File: src/rtl/freq_calc.sv
// freq_calc: reciprocal frequency readout, freq_hz = floor(b * REF_HZ / a),
// captured from stable count pairs and divided with a 64-step restoring divider.
module freq_calc #(
    parameter longint unsigned REF_HZ = 100_000_000,
    parameter int CNT_W = 32,
    parameter int OUT_W = 32,
    parameter int STABLE_CYC = 2
) (
    input  logic             clk,
    input  logic             rst,
    input  logic             safe,
    input  logic [CNT_W-1:0] a,
    input  logic [CNT_W-1:0] b,
    output logic [OUT_W-1:0] freq_hz,
    output logic             freq_valid,
    output logic             err,
    output logic             sat,
    output logic             busy
);
    typedef enum logic [1:0] {IDLE, MUL, DIV, DONE} state_t;

    state_t state, state_n;
    logic s1, safe_s;
    logic [CNT_W-1:0] a_d, b_d, a_last, b_last, a_q, b_q;
    logic [3:0] cnt;
    logic err_n;
    logic [63:0] num, quo;
    logic [CNT_W:0] rem;
    logic [CNT_W+1:0] trial;
    logic [5:0] iter;
    logic qual, capture, ge;

    // a pair is trusted only once it is settled and flagged safe, and is new
    assign qual = safe_s && a == a_d && b == b_d && (a != a_last || b != b_last);
    assign capture = state == IDLE && cnt == 4'(STABLE_CYC);
    assign trial = {rem, num[63]};
    assign ge = trial >= (CNT_W+2)'(a_q);
    assign busy = state != IDLE;

    always_ff @(posedge clk or posedge rst) begin
        if (rst) state <= IDLE;
        else state <= state_n;
    end

    always_comb begin
        state_n = state;
        case (state)
            IDLE: state_n = capture ? (a == '0 ? DONE : MUL) : IDLE;
            MUL: state_n = DIV;
            DIV: state_n = iter == 6'd0 ? DONE : DIV;
            default: state_n = IDLE;
        endcase
    end

    always_ff @(posedge clk or posedge rst) begin
        if (rst) begin
            s1 <= 1'b0;
            safe_s <= 1'b0;
            a_d <= '0;
            b_d <= '0;
            a_last <= '0;
            b_last <= '0;
            a_q <= '0;
            b_q <= '0;
            cnt <= '0;
            err_n <= 1'b0;
        end else begin
            s1 <= safe;
            safe_s <= s1;
            a_d <= a;
            b_d <= b;
            if (capture) begin
                a_last <= a;
                b_last <= b;
                a_q <= a;
                b_q <= b;
                cnt <= '0;
                err_n <= a == '0;
            end else if (!qual) begin
                cnt <= '0;
            end else if (cnt != 4'(STABLE_CYC)) begin
                cnt <= cnt + 4'd1;
            end
        end
    end

    always_ff @(posedge clk or posedge rst) begin
        if (rst) begin
            num <= '0;
            quo <= '0;
            rem <= '0;
            iter <= '0;
            freq_hz <= '0;
            freq_valid <= 1'b0;
            err <= 1'b0;
            sat <= 1'b0;
        end else begin
            freq_valid <= 1'b0;
            case (state)
                MUL: begin
                    num <= 64'(b_q) * REF_HZ;
                    rem <= '0;
                    iter <= 6'd63;
                end
                DIV: begin
                    num <= {num[62:0], 1'b0};
                    rem <= ge ? (CNT_W+1)'(trial - (CNT_W+2)'(a_q)) : trial[CNT_W:0];
                    quo <= {quo[62:0], ge};
                    iter <= iter - 6'd1;
                end
                DONE: begin
                    freq_valid <= 1'b1;
                    freq_hz <= err_n ? '0 : (|quo[63:OUT_W] ? '1 : quo[OUT_W-1:0]);
                    err <= err_n;
                    sat <= !err_n && |quo[63:OUT_W];
                end
                default: ;
            endcase
        end
    end
endmodule

File: config.mk
export PLATFORM = ihp-sg13g2
export DESIGN_NAME = freq_calc
export DESIGN_NICKNAME = d
export VERILOG_FILES = /design/src/rtl/freq_calc.sv
export SDC_FILE = /design/constraint.sdc
export NUM_CORES = 2
export LEC_CHECK = 0
export BUFFER_PORTS_ARGS = -buffer_cell sg13g2_buf_2
export CAP_MARGIN = 30
export CORE_ASPECT_RATIO = 1.4
export CORE_MARGIN = 20
export CORE_UTILIZATION = 59
export DETAILED_ROUTE_END_ITERATION = 12
export PLACE_DENSITY_LB_ADDON = 0.15
export SLEW_MARGIN = 20
export SYNTH_ARGS = -nofsm -noshare
export SYNTH_HDL_FRONTEND = slang
export SYNTH_SLANG_ARGS = --single-unit
File: constraint.sdc
create_clock -name clk -period 7.36 [get_ports clk]
set_input_delay 1.472 -clock clk [delete_from_list [all_inputs] [get_ports clk]]
set_output_delay 1.472 -clock clk [all_outputs]
set_load 0.02 [all_outputs]
== Yosys cells after proc, flatten, opt, wreduce, memory -nomap -nowiden ==
Cells that the tools add are included.

* Reduce and logical (&&, ||, !) cells: 13
* Multipliers: 1
* Muxes and demuxes: 14
* Equal/unequal tests: 10
* $add $sub $neg: 3
* Order comparisons: 1

{| class="wikitable"
|+ Operators by type and width
! kind !! count
|-
| 64-bit one-hot mux with 2 select lines || 1
|-
| 33-bit one-hot mux with 2 select lines || 1
|-
| 32-bit == test || 2
|-
| 32-bit 2-to-1 mux || 2
|-
| 32-bit != test || 2
|-
| 32-bit by 19-bit multiplier with 51-bit output (second input constant) || 1
|-
| 34-bit by 32-bit greater-or-equal comparator with 1-bit output || 1
|-
| 33-bit 2-to-1 mux || 1
|-
| 33-bit by 32-bit subtractor with 33-bit output || 1
|-
| 32-bit zero test || 1
|-
| 32-bit OR reduction || 1
|-
| 4-bit 2-to-1 mux || 3
|-
| 6-bit one-hot mux with 2 select lines || 1
|-
| 6-bit zero test || 1
|-
| 2-bit one-hot mux with 3 select lines || 1
|-
| 6-bit by 1-bit subtractor with 6-bit output (second input constant) || 1
|-
| 1-bit logical AND || 5
|-
| 4-bit by 1-bit adder with 4-bit output (second input constant) || 1
|-
| 2-bit == test (second input constant) || 2
|-
| 4-bit by 2-bit == test with 1-bit output (second input constant) || 1
|-
| 2-bit 2-to-1 mux || 2
|-
| 4-bit by 2-bit != test with 1-bit output (second input constant) || 1
|-
| 2-bit nonzero test || 2
|-
| 3-bit by 1-bit != test with 1-bit output (second input constant) || 1
|-
| 5 further kinds || 6
|}

* Output and inout bits: 36
* Bits of input ports: 67
* Flip-flop bits (word level): 339
* Word-level logic and storage cells: 59

== Depth between registers and ports, before layout ==
* Depth after elaboration: 6
* Mapped depth: 29
* Gate-level depth less buffers: 20

== Worst setup path after synthesis ==
No wires, ideal clock.

* Path kind: reg2reg
* From: reg b_q[14]
* To: reg num[54]
* Data required time: 7.221 ns
* Period minus slack after synthesis: 3.478 ns
* Library setup time: 0.139 ns
* Buffers on the path: 7
* Setup slack: 3.882 ns
* Cell stages (with the launch flop): 28
* Arrival: 3.339 ns
* Cell sequence: dfrbpq_1 -> buf_2 -> xor2_1 -> xnor2_1 -> buf_1 -> mux2_1 -> a221oi_1 -> or3_1 -> buf_1 -> a21o_1 -> buf_1 -> nand2_1 -> o21ai_1 -> nand2_1 -> buf_2 -> a21o_1 -> buf_1 -> xnor2_1 -> or2_1 -> buf_1 -> nor4_2 -> and3_1 -> a221oi_1 -> o21ai_1 -> a21o_1 -> a21oi_1 -> xor2_1 -> a221oi_1

* Cells in the longest elaborated chain, start to end: 2

{| class="wikitable"
|+ RTL lines
! item !! line !! text
|-
| start: declaration || 24 || <nowiki>logic [CNT_W-1:0] a_d, b_d, a_last, b_last, a_q, b_q;</nowiki>
|-
| start signal: assignment || 64 || <nowiki>b_q <= '0;</nowiki>
|-
| start signal: assignment || 76 || <nowiki>b_q <= b;</nowiki>
|-
| 32-bit by 19-bit multiplier with 51-bit output || 101 || <nowiki>num <= 64'(b_q) * REF_HZ;</nowiki>
|-
| 64-bit one-hot mux with 2 select lines || 99 || <nowiki>case (state)</nowiki>
|-
| end signal: assignment || 101 ||
|-
| end signal: assignment || 106 || <nowiki>num <= {num[62:0], 1'b0};</nowiki>
|-
| end: declaration || 27 || <nowiki>logic [63:0] num, quo;</nowiki>
|}

No other way between the ends. The select of a mux whose other input is x is not followed.
A chain may end at the register's enable or synchronous reset.

== Worst setup path after layout ==
* From: reg b_q[14]
* To: reg num[57]

The elaborated chain is that of the path after synthesis.

==> results by group <==
STA
  • Final hold slack: ~0.2 ns
  • Final min period: between 4 and 5 ns
  • Pins over their fanout limit: 0
  • Count of pins over their slew limit: 0
  • Final worst path period share: 0.6267
  • RSZ-0062 raised after global routing: false
  • Max-slew headroom: 0.5090
  • Worst-Margin Slew: 1.231 ns
  • Maximum clock frequency: roughly 220 MHz
  • Final hold violation count: 0
  • Layout Skew: 0.01410 ns
  • Final setup violation count: 0
  • Setup TNS: 0 ns
  • Final worst slack: approximately 2.7 ns

Synthesis
  • Syn Nets: 5333
  • Synth cell types: 34
  • Combinational family with the most area after synthesis: simple AND/OR/NAND/NOR gates
  • Yosys reg bits: roughly 330
  • Simple-Gate Fraction of Synth Area: 0.2630
  • Post-synth design cell area: between 60000 and 70000 um2
  • Synthesis warning total: 1
  • Top-count cell post-synth: o21ai_1
  • Mux share of post-synthesis cell area: 0.04152
  • Post-synth top area share: 0.2457
  • Area leader, netlist: dfrbpq_1
  • Xor and xnor area share after synthesis: 0.1784
  • Post-synthesis compound-gate area fraction: 0.1830
  • Most frequent cells after synthesis: o21ai_1 (549), xnor2_1 (542), buf_1 (537)
  • Dominant synthesized flop cell: dfrbpq_1
  • Top post-synthesis cells by area: dfrbpq_1 (25%), xnor2_1 (12%), o21ai_1 (7.5%)
  • Sequential-to-total area share from yosys stat: 0.2457
  • Cells after synthesis: between 5000 and 6000
  • Synthesized area per cell: approximately 13 um2

Pwr
  • Comb power frac: 0.023
  • Static Leak: just under 3 uW
  • Seq pwr share: 0.571
  • Max IR drop VDD: around 2.4 mV
  • Sw frac: 0.1512
  • PD cells: 62.66 nW/um2
  • Internal power: 3580 uW
  • P_sw: 638.1 uW
  • Total power: 4221 uW
  • Clock network power share: 0.406

Critical path
  • CP arrival: approximately 4.8 ns
  • CP required: 7.50 ns
  • Crit Path Max Fanout: 8
  • Crit. End Element: flop
  • Setup CP Type: reg2reg
  • Startpoint Class: flop

Die
  • Ports: 103
  • N_taps: 0
  • Initial Utilization: 0.6005
  • Row cnt: 103
  • DIE WIDTH: 322.7 um
  • Core ar.: ~110000 um2
  • Die H: between 400 and 500 um
  • Die ar.: 140600 um2

CTS
  • H-Tree Depth: 3
  • CTS Buf Count: 51
  • Worst skew pair latency: roughly 0.29 ns
  • Total setup buffers inserted after CTS: 0
  • CTS clock-pin slew for the worst setup and hold paths: 0.03 ns
  • Cts repair resizes: 0
  • CTS tree: built
  • Hold-fix buffers, CTS: 0
  • Worst-case clock buffer depth: 3
  • Root buffer cell: buf_16
  • Clk sink count: ~330

Layout
  • Register Area: approximately 16000 um2
  • Fill count: just over 6000
  • Fin nets: 5237
  • Area of the multi-input gates: 43940 um2
  • Final antenna diode count: 0
  • Area grow syn2layout: 2.076%
  • Share of cells above drive strength 1: 0.03304

Drt
  • Metal4 wire len: about 17000 um
  • DRT Pass-1 Iters: 5
  • Drt initial violations: 2857
  • Vias per inst: around 7.0
  • Via count: approximately 36000
  • DR WL/cell: 29.85 um
  • Metal2 Routed Length: 75880 um
  • WL Metal3: between 60000 and 70000 um
  • Final ANT Viol Nets: 0
  • Detailed Route WL: around 150000 um
  • DRC violations left: 0
  • DR top layer: Metal5

Global route
  • Gr ovfl total: 0
  • Initial antenna violation count: 0
  • First-pass GRT wire length: about 230000 um
  • Total track usage: 0.1395
  • Largest net degree at the start of global routing: 9
  • Vias in the first global route: ~33000

Placed design
  • Post-place setup slack: around 2.8 ns
  • HPWL Detailed: 128100 um
  • RD Place Congestion: roughly 0.56
  • PortBufs: between 100 and 150

Job
  • Number of max-cap violations: 0

Worst hold path
  • HP Class: reg2reg

Status
  • Outcome: finished, final reports clean
[through the flow]
step                instances  instance area [um2]  utilization
finish                   5175                67360       0.6130
global route             5175                67360       0.6130
CTS                      5175                67360       0.6130
detailed placement       5117                64730       0.5891
global placement         5117                64730       0.5891
floorplan                5266                65990            -
[worst max-delay path: stages, from the launching register on]
cell	delay, ns
dfrbpq_1	0.22
buf_1	0.22
buf_1	0.21
buf_1	0.20
nand2_1	0.15
xnor2_1	0.46
xnor2_1	0.33
a221oi_1	0.10
a221oi_1	0.24
xnor2_1	0.27
mux2_1	0.27
and4_1	0.12
nor4_1	0.33
xnor2_1	0.27
nor2_1	0.20
inv_1	0.11
nor4_2	0.16
a21oi_1	0.14
or2_1	0.14
a21oi_1	0.10
xor2_1	0.08
a221oi_1	0.15
[state kept, by name, indices dropped and copies added (netlist names)]
name,flops
b_q,32
safe_s,1
a_d,32
state,2
freq_hz,32
num,56
err,1
rem,33
quo,64
freq_valid,1
s1,1
sat,1
b_d,32
cnt,4
iter,6
a_q,32
err_n,1
[final timing paths]
check,startpoint,end,slack [ns],cells past startpoint
worst max-delay path,b_q[14],num[57],2.75,21
worst min-delay path,s1,safe_s,0.19,0
worst max register to register,b_q[14],num[57],2.75,21
worst min register to register,s1,safe_s,0.19,0
max in group asynchronous,rst,num[19],4.25,8
min in group asynchronous,rst,a_q[15],1.42,2
[layout by cell type (no fill, tap or decap), drive strengths merged, types with 151 or more instances in the layout]
cell type and instances:
buf 552, nor2 379, a21oi 328, xor2 269, dfrbpq 331, nand3 195, xnor2 542, o21ai 549
mux2 151, nand2b 173, nand2 522
[metal layers]
layer | GRT usage | up-vias
Metal4 | 0.01586 | 18
Metal5 | 0 | -
Metal3 | 0.1995 | 1790
Metal1 | - | 17779
Metal2 | 0.3594 | 16855
[cells by family (layout without fill, tap and decap cells)]
group / count (synthesis) / after routing
flops: 331 / 331
xor+xnor: 811 / 811
simple gates: 1984 / 1984
buf+inv: 789 / 698
compound gates: 1200 / 1200
mux: 151 / 151
[layout make-up]
cell class	instances	area share
multi-input cells	4146	0.6523
inverters	146	0.01180
repair buffers	494	0.05608
flip-flops and latches	331	0.2407
clock buffers	58	0.03906
[power groups by stage]
stage	Combinational, uW	Clock, uW	Sequential [uW]
finish	98.9	1710	2410
detailed placement	99.1	0	2430
floorplan	52.3	0	2470
global route	108	1780	2410
CTS	99.8	1720	2410
global placement	98.6	0	2430
No activity file was read; power rests on OpenSTA's default activity.
